$ cat src/rtl/fluid_arb_pkg.sv
// Shared types and constants for the two-input round-robin merge.
// src_t names the requester a payload came from; GRANT_CNT_W sizes the
// optional per-requester grant counters.
package fluid_arb_pkg;

  typedef enum logic {
    SRC_A = 1'b0,
    SRC_B = 1'b1
  } src_t;

  localparam int GRANT_CNT_W = 16;

  // The requester that is not s; used to turn the round-robin pointer
  // into the winner of a tie.
  function automatic src_t otherSrc(src_t s);
    return (s == SRC_A) ? SRC_B : SRC_A;
  endfunction

endpackage

$ cat src/rtl/fflop.sv
// Fluid flop: a two-entry valid/retry pipeline stage.
// dinRetry depends only on the entry count, so it is a registered signal
// and back-to-back transfers still run at one item per cycle.
// Data slots are not reset; only the occupancy count is.
module fflop #(
  parameter int Size = 8
) (
  input  logic            clk,
  input  logic            reset,
  input  logic            clear,
  input  logic [Size-1:0] din,
  input  logic            dinValid,
  output logic            dinRetry,
  output logic [Size-1:0] q,
  output logic            qValid,
  input  logic            qRetry
);

  logic [Size-1:0] headReg;
  logic [Size-1:0] tailReg;
  logic [1:0]      cntReg;
  logic            push;
  logic            pop;

  assign dinRetry = (cntReg == 2'd2);
  assign qValid   = (cntReg != 2'd0);
  assign q        = headReg;
  assign push     = dinValid && !dinRetry;
  assign pop      = qValid && !qRetry;

  // Occupancy count: +1 on push, -1 on pop; reset and clear empty the stage.
  always_ff @(posedge clk) begin
    if (reset || clear) begin
      cntReg <= 2'd0;
    end else begin
      case (cntReg)
        2'd0:    if (push) cntReg <= 2'd1;
        2'd1:    if (push && !pop) cntReg <= 2'd2;
                 else if (!push && pop) cntReg <= 2'd0;
        2'd2:    if (pop) cntReg <= 2'd1;
        default: cntReg <= 2'd0;
      endcase
    end
  end

  // Data slots: head is always the oldest item, tail the second oldest.
  always_ff @(posedge clk) begin
    case (cntReg)
      2'd0: if (push) headReg <= din;
      2'd1: begin
        if (push && pop) headReg <= din;
        else if (push) tailReg <= din;
      end
      2'd2: if (pop) headReg <= tailReg;
      default: ;
    endcase
  end

endmodule

$ cat src/rtl/rr_pick2.sv
// Combinational two-way round-robin pick. A lone requester always wins;
// on a tie the requester other than lastSrc wins.
module rr_pick2
  import fluid_arb_pkg::*;
(
  input  logic aValid,
  input  logic bValid,
  input  src_t lastSrc,
  output src_t grant,
  output logic grantValid
);

  // Select the winner from the two valids and the round-robin pointer.
  always_comb begin
    grantValid = aValid || bValid;
    grant      = SRC_A;
    if (aValid && bValid) begin
      grant = otherSrc(lastSrc);
    end else if (bValid) begin
      grant = SRC_B;
    end
  end

endmodule

$ cat src/rtl/rr_merge2.sv
// rr_merge2: merges two valid/retry requesters into one valid/retry stream.
// Each requester passes through its own fflop, a combinational round-robin
// pick chooses which head moves into the output fflop, and the output fflop
// carries {source, payload}. Minimum latency is two cycles.
// Optional feature: define RR_MERGE2_GRANT_CNT_EN to add 16-bit wrapping
// per-requester grant counters on ports grantCntA / grantCntB.
module rr_merge2
  import fluid_arb_pkg::*;
#(
  parameter int Size = 8
) (
  input  logic            clk,
  input  logic            reset,
  input  logic [Size-1:0] inp_a,
  input  logic            inp_aValid,
  output logic            inp_aRetry,
  input  logic [Size-1:0] inp_b,
  input  logic            inp_bValid,
  output logic            inp_bRetry,
  output logic [Size-1:0] out,
  output logic            outSrc,
  output logic            outValid,
  input  logic            outRetry
`ifdef RR_MERGE2_GRANT_CNT_EN
  ,
  output logic [GRANT_CNT_W-1:0] grantCntA,
  output logic [GRANT_CNT_W-1:0] grantCntB
`endif
);

  // Input stage signals, index 0 = A, 1 = B.
  logic [Size-1:0] inDin [2];
  logic [1:0]      inDinValid;
  logic [1:0]      inDinRetry;
  logic [Size-1:0] inQ [2];
  logic [1:0]      inQValid;
  logic [1:0]      inQRetry;

  // Output stage signals.
  logic [Size:0]   outDin;
  logic            outDinValid;
  logic            outDinRetry;
  logic [Size:0]   outQ;

  // Arbitration.
  src_t            pickSrc;
  logic            pickValid;
  src_t            selSrc;
  logic            selValid;
  logic [Size-1:0] selData;
  logic            accept;
  src_t            lastSrcReg;
  logic            lockValidReg;
  src_t            lockSrcReg;

  assign inDin[0]      = inp_a;
  assign inDin[1]      = inp_b;
  assign inDinValid[0] = inp_aValid;
  assign inDinValid[1] = inp_bValid;
  assign inp_aRetry    = inDinRetry[0];
  assign inp_bRetry    = inDinRetry[1];

  genvar gi;
  generate
    for (gi = 0; gi < 2; gi++) begin : gInStage
      localparam src_t MySrc = (gi == 0) ? SRC_A : SRC_B;

      fflop #(.Size(Size)) uInFlop (
        .clk      (clk),
        .reset    (reset),
        .clear    (1'b0),
        .din      (inDin[gi]),
        .dinValid (inDinValid[gi]),
        .dinRetry (inDinRetry[gi]),
        .q        (inQ[gi]),
        .qValid   (inQValid[gi]),
        .qRetry   (inQRetry[gi])
      );

      // A losing stage is always held; the winner sees the output stage's retry.
      assign inQRetry[gi] = !(selValid && (selSrc == MySrc)) || outDinRetry;
    end
  endgenerate

  rr_pick2 uPick (
    .aValid     (inQValid[0]),
    .bValid     (inQValid[1]),
    .lastSrc    (lastSrcReg),
    .grant      (pickSrc),
    .grantValid (pickValid)
  );

  // A grant that was retried last cycle stays in force until accepted, so a
  // newly valid requester cannot steal an already presented transfer.
  assign selSrc   = lockValidReg ? lockSrcReg : pickSrc;
  assign selValid = lockValidReg ? ((lockSrcReg == SRC_A) ? inQValid[0] : inQValid[1])
                                 : pickValid;
  assign selData  = (selSrc == SRC_B) ? inQ[1] : inQ[0];
  assign accept   = selValid && !outDinRetry;

  assign outDin      = {selSrc, selData};
  assign outDinValid = selValid;

  fflop #(.Size(Size + 1)) uOutFlop (
    .clk      (clk),
    .reset    (reset),
    .clear    (1'b0),
    .din      (outDin),
    .dinValid (outDinValid),
    .dinRetry (outDinRetry),
    .q        (outQ),
    .qValid   (outValid),
    .qRetry   (outRetry)
  );

  assign out    = outQ[Size-1:0];
  assign outSrc = outQ[Size];

  // Round-robin pointer moves only when the output stage takes the grant;
  // resetting it to B makes A win the first tie.
  always_ff @(posedge clk) begin
    if (reset) begin
      lastSrcReg <= SRC_B;
    end else if (accept) begin
      lastSrcReg <= selSrc;
    end
  end

  // Remember a presented-but-retried grant for the following cycle.
  always_ff @(posedge clk) begin
    if (reset) begin
      lockValidReg <= 1'b0;
      lockSrcReg   <= SRC_A;
    end else begin
      lockValidReg <= selValid && outDinRetry;
      lockSrcReg   <= selSrc;
    end
  end

`ifdef RR_MERGE2_GRANT_CNT_EN
  logic [GRANT_CNT_W-1:0] grantCntAReg;
  logic [GRANT_CNT_W-1:0] grantCntBReg;

  // Count accepted grants per source; natural wrap at the counter width.
  always_ff @(posedge clk) begin
    if (reset) begin
      grantCntAReg <= '0;
      grantCntBReg <= '0;
    end else if (accept) begin
      if (selSrc == SRC_A) grantCntAReg <= grantCntAReg + 1'b1;
      else                 grantCntBReg <= grantCntBReg + 1'b1;
    end
  end

  assign grantCntA = grantCntAReg;
  assign grantCntB = grantCntBReg;
`else
  // Grant counters are not built in this configuration.
`endif

endmodule

$ cat config.mk
export PLATFORM = ihp-sg13g2
export DESIGN_NAME = rr_merge2
export DESIGN_NICKNAME = d
export VERILOG_FILES = /design/src/rtl/fluid_arb_pkg.sv /design/src/rtl/fflop.sv /design/src/rtl/rr_pick2.sv /design/src/rtl/rr_merge2.sv
export SDC_FILE = /design/constraint.sdc
export NUM_CORES = 1
export LEC_CHECK = 0
export BUFFER_PORTS_ARGS = -buffer_cell sg13g2_buf_2
export CAP_MARGIN = 20
export CORE_MARGIN = 20
export CORE_UTILIZATION = 60
export DETAILED_ROUTE_END_ITERATION = 8
export HOLD_SLACK_MARGIN = 0.08
export PLACE_DENSITY = 0.84
export SLEW_MARGIN = 20
export SYNTH_ARGS = -nofsm -noshare
export SYNTH_HDL_FRONTEND = slang
export SYNTH_HIERARCHICAL = 1
export SYNTH_SLANG_ARGS = --single-unit
$ cat constraint.sdc
create_clock -name clk -period 3.48 [get_ports clk]
set_input_delay 1.044 -clock clk [delete_from_list [all_inputs] [get_ports clk]]
set_output_delay 1.044 -clock clk [all_outputs]
set_load 0.01 [all_outputs]
Yosys cells after proc, flatten, opt, wreduce, memory -nomap -nowiden
Cells that the tools add are included.
{"block": "word_totals", "word_cells": 122, "output_inout_bits": 12, "ff_bits": 59}
{"block": "op_classes", "n_reduce_logical": 54, "bitwise": 4, "n_mux": 34, "eq_ne": 18}
{"op": "$mux W8", "count": 7}
{"op": "$pmux W8 S3", "count": 2}
{"op": "$mux W9", "count": 3}
{"op": "$pmux W9 S3", "count": 1}
{"op": "$mux W2", "count": 12}
{"op": "$logic_and A1 B1 Y1", "count": 19}
{"op": "$pmux W2 S3", "count": 3}
{"op": "$reduce_and A3 Y1", "count": 6}
{"op": "$logic_not A1 Y1", "count": 14}
{"op": "$ne A2 B1 Y1 const B", "count": 7}
{"op": "$reduce_and A4 Y1", "count": 3}
{"op": "$ne A3 B1 Y1 const B", "count": 3}
{"op": "$reduce_bool A3 Y1", "count": 3}
{"op": "$eq A2 B1 Y1 const B", "count": 3}
{"op": "$eq A2 B2 Y1 const B", "count": 3}
{"op": "$logic_not A2 Y1", "count": 3}
{"op": "$mux W1", "count": 6}
{"op": "$reduce_bool A2 Y1", "count": 3}
{"op": "$ne A2 B2 Y1 const B", "count": 2}
{"op": "$not A1 Y1", "count": 4}
{"op": "$logic_or A1 B1 Y1", "count": 3}

Depth between registers and ports, before layout
Gate-level depths: netlist (run 1).
{"block": "logic_depth", "depth_word": 14, "depth_mapped": 10}

Modules after synthesis
Netlist (run 1), hierarchy kept.
{"mod": "fflop at gInStage[0].uInFlop ...", "cells_each": 63, "area_per_inst_um2": 1524.0, "instances": 2, "seq_area_each_um2": 881.8}
{"mod": "fflop at uOutFlop", "cells_each": 68, "area_per_inst_um2": 1690.9, "instances": 1, "seq_area_each_um2": 979.8}
{"mod": "rr_merge2", "cells_each": 29, "area_per_inst_um2": 475.4, "instances": 1, "seq_area_each_um2": 147.0}
{"mod": "rr_pick2", "cells_each": 3, "area_per_inst_um2": 23.6, "instances": 1, "seq_area_each_um2": 0.0}

Least setup slack after synthesis (run 1)
OpenSTA, ideal clock, no wires.
{"block": "synth_path", "path_type": "input-to-reg", "from": "in inp_aValid", "to": "reg gInStage[0].uInFlop.tailReg[0]", "t_arrival_ps": 1496, "setup_ps": 122, "path_stages": 4, "setup_slack_ps": 1862, "cell_sequence": "nor2b_2 and2_1 buf_8 mux2_1"}
{"block": "synth_via", "elab_chain_cells": 4}
{"element": "start, declared", "line": "rr_merge2.sv:15", "source": "input logic inp_aValid,"}
{"element": "$logic_and A1 B1 Y1 (*)", "line": "fflop.sv:28", "source": "assign push = dinValid && !dinRetry;"}
{"element": "$logic_and A1 B1 Y1", "line": "fflop.sv:51", "source": "if (push && pop) headReg <= din;"}
{"element": "$not A1 Y1 (no line)"}
{"element": "$reduce_and A3 Y1 (no line) (*)"}
{"element": "end signal, assigned", "line": "fflop.sv:52", "source": "else if (push) tailReg <= din;"}
{"element": "end, declared", "line": "fflop.sv:20", "source": "logic [Size-1:0] tailReg;"}
Mark *: on every way between the ends. The rest lies on a longest branch, timed or not.
A chain may end at the register's enable or synchronous reset.

Final worst setup path (run 1)
{"block": "layout_path", "from": "reg gInStage[0].uInFlop.cntReg[1]", "to": "out inp_aRetry"}
{"block": "layout_via", "elab_chain_cells": 1}
{"element": "start, declared", "line": "fflop.sv:21", "source": "logic [1:0] cntReg;"}
{"element": "start signal, assigned", "line": "fflop.sv:34", "source": "cntReg <= 2'd0;"}
{"element": "start signal, assigned", "line": "fflop.sv:37", "source": "2'd0: if (push) cntReg <= 2'd1;"}
{"element": "start signal, assigned", "line": "fflop.sv:38", "source": "2'd1: if (push && !pop) cntReg <= 2'd2;"}
{"element": "$eq A2 B2 Y1", "line": "fflop.sv:25", "source": "assign dinRetry = (cntReg == 2'd2);"}
{"element": "end, declared", "line": "rr_merge2.sv:16", "source": "output logic inp_aRetry,"}
No other way between the ends.

==> results of run 1 <==
## registers in the layout (all words and copies together) (netlist names)
signal                    flops
gInStage.uInFlop/q           16
lockSrcReg                    1
lastSrcReg                    1
uOutFlop/tailReg              9
lockValidReg                  1
gInStage.uInFlop/cntReg       4
uOutFlop/cntReg               2
uOutFlop/q                    9
gInStage.uInFlop/tailReg     16
## layout make-up
class	count	area share, %
inverter	10	0.875
multi-input combinational	142	33.4
sequential	59	46.4
clock inverter	5	0.437
tie	62	7.23
clock buffer	17	6.30
timing repair buffer	38	5.36
## synthesized netlist by cell type, types with 3 or more instances
master	count	area share (%)
and2_1	6	1.0
inv_1	10	1.0
mux2_1	85	29
nor2b_2	3	0.73
nor2_1	6	0.83
buf_4	6	1.7
or2_1	10	1.7
tiehi	4	0.55
buf_8	4	1.8
a21oi_1	7	1.2
nor3_1	4	0.69
dfrbpq_1	59	55
nand2b_1	3	0.52
nand2_1	7	0.97
a22oi_1	6	1.2
## logic make-up (layout without fill, tap and decap cells)
| family | Yosys count | after routing | share of synthesized area (%) |
|---|---|---|---|
| AO/OA/AOI/OAI | 14 | 14 | 2.63 |
| buffers and inverters | 20 | 70 | 4.50 |
| flip-flops | 59 | 59 | 55.2 |
| multiplexers | 86 | 86 | 29.8 |
| other | 5 | 62 | 0.693 |
| AND/OR/NAND/NOR | 42 | 42 | 7.17 |
## layer usage
layer   up-vias  wire (µm)  share of wire (%)  global-route usage (%)
Metal5        -          0                  0                       0
Metal4        0         69               0.93                       0
Metal3        8       3080                 42                    9.66
Metal2      715       4240                 57                    17.0
Metal1      975          -                  -                       -
## where the power goes
| part | switching (µW) | internal [µW] |
|---|---|---|
| registers | 47.1 | 1090 |
| logic | 72.8 | 123 |
| clock network | 191 | 350 |
| total | 311 | 1560 |
## worst max-delay path, stage by stage, from the launching register on
cell,delay (ps)
dfrbpq_1,240
nand2b_1,90
inv_1,50
buf_2,90
## final timing paths
| check | startpoint | cells after the start | to |
|---|---|---|---|
| max | gInStage[0].uInFlop/cntReg[1] | 3 | inp_aRetry |
| min | uOutFlop/q[4] | 1 | uOutFlop/q[4] |
| max reg2reg | gInStage[1].uInFlop/cntReg[1] | 9 | gInStage[0].uInFlop/q[7] |
| min reg2reg | uOutFlop/q[4] | 1 | uOutFlop/q[4] |
## through the flow
step / setup WS [ps] / utilization, % / power [µW]
after CTS: 1620 / 73.7 / 1890
after global routing: 1540 / 73.7 / 1940
after global placement: 1550 / 68.7 / 1330
final: 1640 / 73.7 / 1870
after floorplan: 1860 / - / 1270
after detailed placement: 1530 / 68.7 / 1340
==> reports/results.ini, run 1 <==
[layout]
nNetsFinal=351
fin_cells=333
seqCellArea_um2=2890
nFillCells=366
area_growth_pct=18.8
multi_input_area_um2=2080
mostFrequentLayoutCell=mux2_1
diodes=0
finalInstanceArea_um2=6220
most-common-layout-cells=mux2_1 (85), dfrbpq_1 (59), tiehi (59)
drive_gt1_share_pct=16.5

[logic_synthesis]
synth_warnings=7
ys_seq_elements=59
syn_area_um2=5240
synth_ff_type=dfrbpq_1
ys_types=21
synthCells=226
syn_avg_cell_area_um2=23.2
yosysSeqAreaShare_pct=55.2

[cts]
cts_tree=done
cts_buffers=17
clk_latency_ps=330
root_buffer=buf_4
cts_sinks=59
holdBufCountCts=0
cts_buffer_depth=2
cts_resized=0
ctsHtreeMaxLevel=4
cts_setup_buffers=0
clk_pin_slew_worst_paths_ps=30

[grt]
antenna_found_initial=0
grt_overflow_total=0
grt_use_total_pct=6.43
grt_pass1_vias=1924
grt_pass1_wl_um=12300
grt_max_degree=17

[setup_path]
endpoint_kind=output pin
criticalPathCategory=reg -> out
crit_fanout=6
rrSetupSlack_ps=1750
cp_data_arrival_time_ps=800
worstPathRequired_ps=2440
startpoint_type=flop

[route]
wl_um=7390
post_drt_wl_per_cell_um=22.2
drt_iter0_markers=76
num_vias=1698
via_per_inst=5.10
dr.pass1.iters=4
drcViolationCount=0
antenna_left=0

[power_and_ir_drop]
ir_drop_mv=1.78
p_leak_uw=0.180
power.density_nw_per_um2=301

[flow_run]
cap_violations=0

[timing]
whs_ps=315
grt_setup_unrepaired=false
clock_skew_ps=3.24
max_slew.worst_pin.slew_ps=444
timing.final.crit_share_pct=53.0
max_slew_margin_pct=82.3
setup_viol=0
finalHoldViolations=0
slew_violations=0
max_freq_mhz=542
setup_tns_ps=0
fanout_violations=1
min_period_ps=1840

[place]
gp_congestion=0.489
placed_cell_area_um2=5800
port-buffer-count=32
dp.cells=311
place_hpwl_um=5640

[floorplanning]
rows=24
start_util_pct=62.0
fp.dieH_um=133
core_area_um2=8450
nWellTaps=0
chipWidth_um=133
dieArea_um2=17800
io_pins=33

[status]
status=complete, but fails checks
violations=max-fanout violations

[worst_hold_path]
holdCritPathClass=reg -> reg

Note: power is estimated with default switching activity, not from simulation.
==> run 2: changes to the inputs <==
CORE_UTILIZATION = 58   (was 60)
PLACE_DENSITY = 0.81   (was 0.84)
clock period = 1.8 ns   (was 3.48 ns; I/O delays follow)
==> reports/results.ini, run 2 (synthesized netlist as in run 1, its figures left out) <==
[layout]
nNetsFinal=353
mostFrequentLayoutCell=mux2_1
area_growth_pct=19.1
finalInstanceArea_um2=6240
diodes=0
drive_gt1_share_pct=16.4
most-common-layout-cells=mux2_1 (85), dfrbpq_1 (59), tiehi (59)
final_core_util_pct=72.7
fin_cells=335

[power_and_ir_drop]
sw_frac_of_total_pct=16.5
ir_drop_mv=4.25
power_frac_seq_pct=60.6
switchingPower_uw=596
clockPowerShare_pct=28.9
p_leak_uw=0.190
internal-power_uw=3020
power.density_nw_per_um2=580
pwr-share-comb_pct=10.4

[route]
wl_um=7280
num_vias=1737
via_per_inst=5.19
drcViolationCount=0
dr.pass1.iters=4
post_drt_wl_per_cell_um=21.7
antenna_left=0
drt_iter0_markers=72

[grt]
grt_use_total_pct=6.05
grt_max_degree=17
metal4_usage_pct=0
grt_pass1_wl_um=11800
grt_overflow_total=0
metal2_usage_pct=14.7
grt_pass1_vias=1930
gr-usage-metal3_pct=10.0
top_usage_layer=Metal2
antenna_found_initial=0

[floorplanning]
rows=24
start_util_pct=61.1
io_pins=33
core_area_um2=8580
dieArea_um2=18200
chipWidth_um=135
fp.dieH_um=135
nWellTaps=0

[flow_run]
cap_violations=0

[cts]
cts_tree=done
root_buffer=buf_4
cts_sinks=59
cts_buffers=17
cts_setup_buffers=0
ctsHtreeMaxLevel=4
clk_latency_ps=330
clk_pin_slew_worst_paths_ps=30
holdBufCountCts=0
cts_buffer_depth=2
cts_resized=0

[timing]
timing.final.crit_share_pct=87.9
finalHoldViolations=0
max_slew.worst_pin.slew_ps=278
fanout_violations=1
clock_skew_ps=8.60
max_slew_margin_pct=88.9
setup_tns_ps=0
slew_violations=0
setup_viol=0
grt_setup_unrepaired=false
min_period_ps=1580
max_freq_mhz=632

[place]
dp.cells=313
port-buffer-count=32
placed_cell_area_um2=5820
place_hpwl_um=5740
gp_congestion=0.504

[setup_path]
startpoint_type=flop
path_delay_family=simple AND/OR/NAND/NOR gates
r2r_start=gInStage[0].uInFlop/cntReg[1]
cp_data_arrival_time_ps=1790
crit_path_frequent_cell=or2_1
critPathBufInv=0
crit_chain=or2_1 > or2_1 > or2_1 > o21ai_1 > nor2_2 > nand2_1 > and2_1 > and2_1 > mux2_1
crit_start=gInStage[0].uInFlop/cntReg[1]
worst_path_largest_cell_delay_ps=270
crit_fanout=8
worstPathRequired_ps=2010
slowest_stage=and2_1
endpoint_kind=flop
criticalPathCategory=reg -> reg

[worst_hold_path]
holdCritPathClass=reg -> reg
hold_start=uOutFlop/q[1]

[status]
status=complete, but fails checks
violations=max-fanout violations

## run 2: changes by cell type in the layout (fill, tap and decap cells not counted)
cell,previous run,this run
buf_1,6,8
## run 2: metal layers
| metal | vias to the layer above | routed length (µm) |
|---|---|---|
| Metal5 | - | 0 |
| Metal2 | 741 | 3880 |
| Metal4 | 0 | 75 |
| Metal3 | 15 | 3320 |
| Metal1 | 981 | - |
## run 2: power groups by stage
stage	combinational, µW	sequential, µW	clock, µW
6_report	378	2190	1050
5_1_grt	417	2210	1120
4_1_cts	384	2200	1070
3_5_place_dp	380	2210	0
3_3_place_gp	367	2200	0
2_1_floorplan	267	2200	0
## run 2: final timing paths
path              slack (ps)  cells after the start                        endpoint
hold reg to reg          320                      1                   uOutFlop/q[1]
setup reg to reg         220                      9  gInStage[1].uInFlop/tailReg[3]
hold / removal           320                      1                   uOutFlop/q[1]
setup / recovery         220                      9  gInStage[1].uInFlop/tailReg[3]
## run 2: worst register-to-register path: stages, from the launching register on
cell	delay, ps
dfrbpq_1	220
or2_1	160
or2_1	120
or2_1	100
o21ai_1	80
nor2_2	90
nand2_1	90
and2_1	120
and2_1	270
mux2_1	230
## run 2: metrics by stage
step | worst slack, ps | hold slack [ps] | total power, µW
after detailed placement | 218 | 309 | 2590
after floorplan | 467 | 299 | 2460
after CTS | 205 | 319 | 3650
after global placement | 283 | 307 | 2570
after global routing | 86.0 | 323 | 3750
final | 218 | 315 | 3620
## run 2: layout make-up
cell class	count	area, µm²
fillers	362	2340
flip-flops and latches	59	2890
clock buffers	17	392
inverters	10	54.4
repair buffers	40	348
tie cells	62	450
multi-input cells	142	2080
clock inverters	5	27.2
==> run 3: changes to the inputs <==
CORE_UTILIZATION = 59   (was 58)
CTS_BUF_LIST = sg13g2_buf_4 sg13g2_buf_8   (was default)
PLACE_DENSITY = 0.83   (was 0.81)
==> reports/results.ini, run 3 (synthesized netlist as in run 1, its figures left out) <==
[timing]
min_period_ps=1600
fanout_violations=1
max_freq_mhz=625
slew_violations=0
timing.final.crit_share_pct=88.9
clock_skew_ps=3.28
finalHoldViolations=0
setup_viol=0
max_slew_margin_pct=90.7
setup_tns_ps=0
worst_slack_ps=200
max_slew.worst_pin.slew_ps=233
grt_setup_unrepaired=false

[route]
wl_um=7260
num_vias=1749
post_drt_wl_per_cell_um=21.7
dr.pass1.iters=4
drt_iter0_markers=57
via_per_inst=5.22
drcViolationCount=0
antenna_left=0

[cts]
clk_pin_slew_worst_paths_ps=30
clk_latency_ps=330
ctsHtreeMaxLevel=4
cts_resized=0
cts_setup_buffers=0
cts_sinks=59
cts_buffer_depth=2
holdBufCountCts=0
root_buffer=buf_4
cts_tree=done
cts_buffers=17

[layout]
final_core_util_pct=73.5
multi_input_area_um2=2080
diodes=0
area_growth_pct=19.1
finalInstanceArea_um2=6240
nNetsFinal=353
most-common-layout-cells=mux2_1 (85), dfrbpq_1 (59), tiehi (59)
drive_gt1_share_pct=16.4
nFillCells=363
mostFrequentLayoutCell=mux2_1
seqCellArea_um2=2890

[place]
placed_cell_area_um2=5820
place_hpwl_um=5620
place_ws_ps=241
port-buffer-count=32
gp_congestion=0.490

[grt]
top_usage_layer=Metal2
grt_max_degree=17
grt_use_total_pct=5.99
metal2_usage_pct=15.7
grt_overflow_total=0
grt_pass1_vias=1864
gr-usage-metal3_pct=9.14
metal4_usage_pct=0
antenna_found_initial=0
grt_pass1_wl_um=11400

[setup_path]
criticalPathCategory=reg -> reg
worstPathRequired_ps=2010
crit_fanout=8
cp_data_arrival_time_ps=1810
startpoint_type=flop
endpoint_kind=flop

[floorplanning]
io_pins=33
rows=24
core_area_um2=8490
start_util_pct=61.7
fp.dieH_um=134
dieArea_um2=18000
chipWidth_um=134
nWellTaps=0

[power_and_ir_drop]
sw_frac_of_total_pct=16.2
clockPowerShare_pct=28.8
pwr-share-comb_pct=10.4
report.power.total_uw=3610
ir_drop_mv=4.24
switchingPower_uw=584
power_frac_seq_pct=60.9
power.density_nw_per_um2=578
internal-power_uw=3020
p_leak_uw=0.183

[status]
status=complete, but fails checks
violations=max-fanout violations

[worst_hold_path]
holdCritPathClass=reg -> reg

[flow_run]
cap_violations=0

==> run 3: stage by stage <==
step / std cells / hold slack (ps)
global placement: 313 / 308
floorplan: 283 / 299
finish: 335 / 314
CTS: 335 / 319
global route: 335 / 323
detailed placement: 313 / 310
==> run 3: cell type report <==
class	count	share of cell area, %
Clock buffer	17	6.28
Clock inverter	5	0.436
Sequential cell	59	46.3
Multi-Input combinational cell	142	33.3
Inverter	10	0.873
Tie cell	62	7.21
Timing Repair Buffer	40	5.58
==> run 3: layer usage <==
metal | wire [µm] | vias up
Metal1 | - | 986
Metal2 | 3970 | 733
Metal3 | 3150 | 30
Metal4 | 145 | 0
Metal5 | 0 | -
==> run 3: power groups by stage <==
stage          Sequential (µW)  Clock, µW  Combinational, µW
3_3_place_gp              2210          0                364
2_1_floorplan             2200          0                267
4_1_cts                   2200       1060                379
3_5_place_dp              2220          0                373
6_report                  2190       1040                374
5_1_grt                   2210       1110                408
==> run 3: worst paths after layout <==
check / slack, ps / end / depth (start not counted) / start
min reg2reg: 310 / uOutFlop/q[0] / 1 / uOutFlop/q[0]
max: 200 / gInStage[1].uInFlop/q[3] / 10 / gInStage[0].uInFlop/cntReg[1]
min: 310 / uOutFlop/q[0] / 1 / uOutFlop/q[0]
max reg2reg: 200 / gInStage[1].uInFlop/q[3] / 10 / gInStage[0].uInFlop/cntReg[1]
==> run 3: worst max-delay path, cell delays in order, from the launching register on <==
cell and delay [ps]:
dfrbpq_1 230, or2_1 160, or2_1 110, or2_1 100, o21ai_1 90, nor2_2 90
nand2_1 100, nand2_1 100, a22oi_1 90, buf_1 210, mux2_1 210
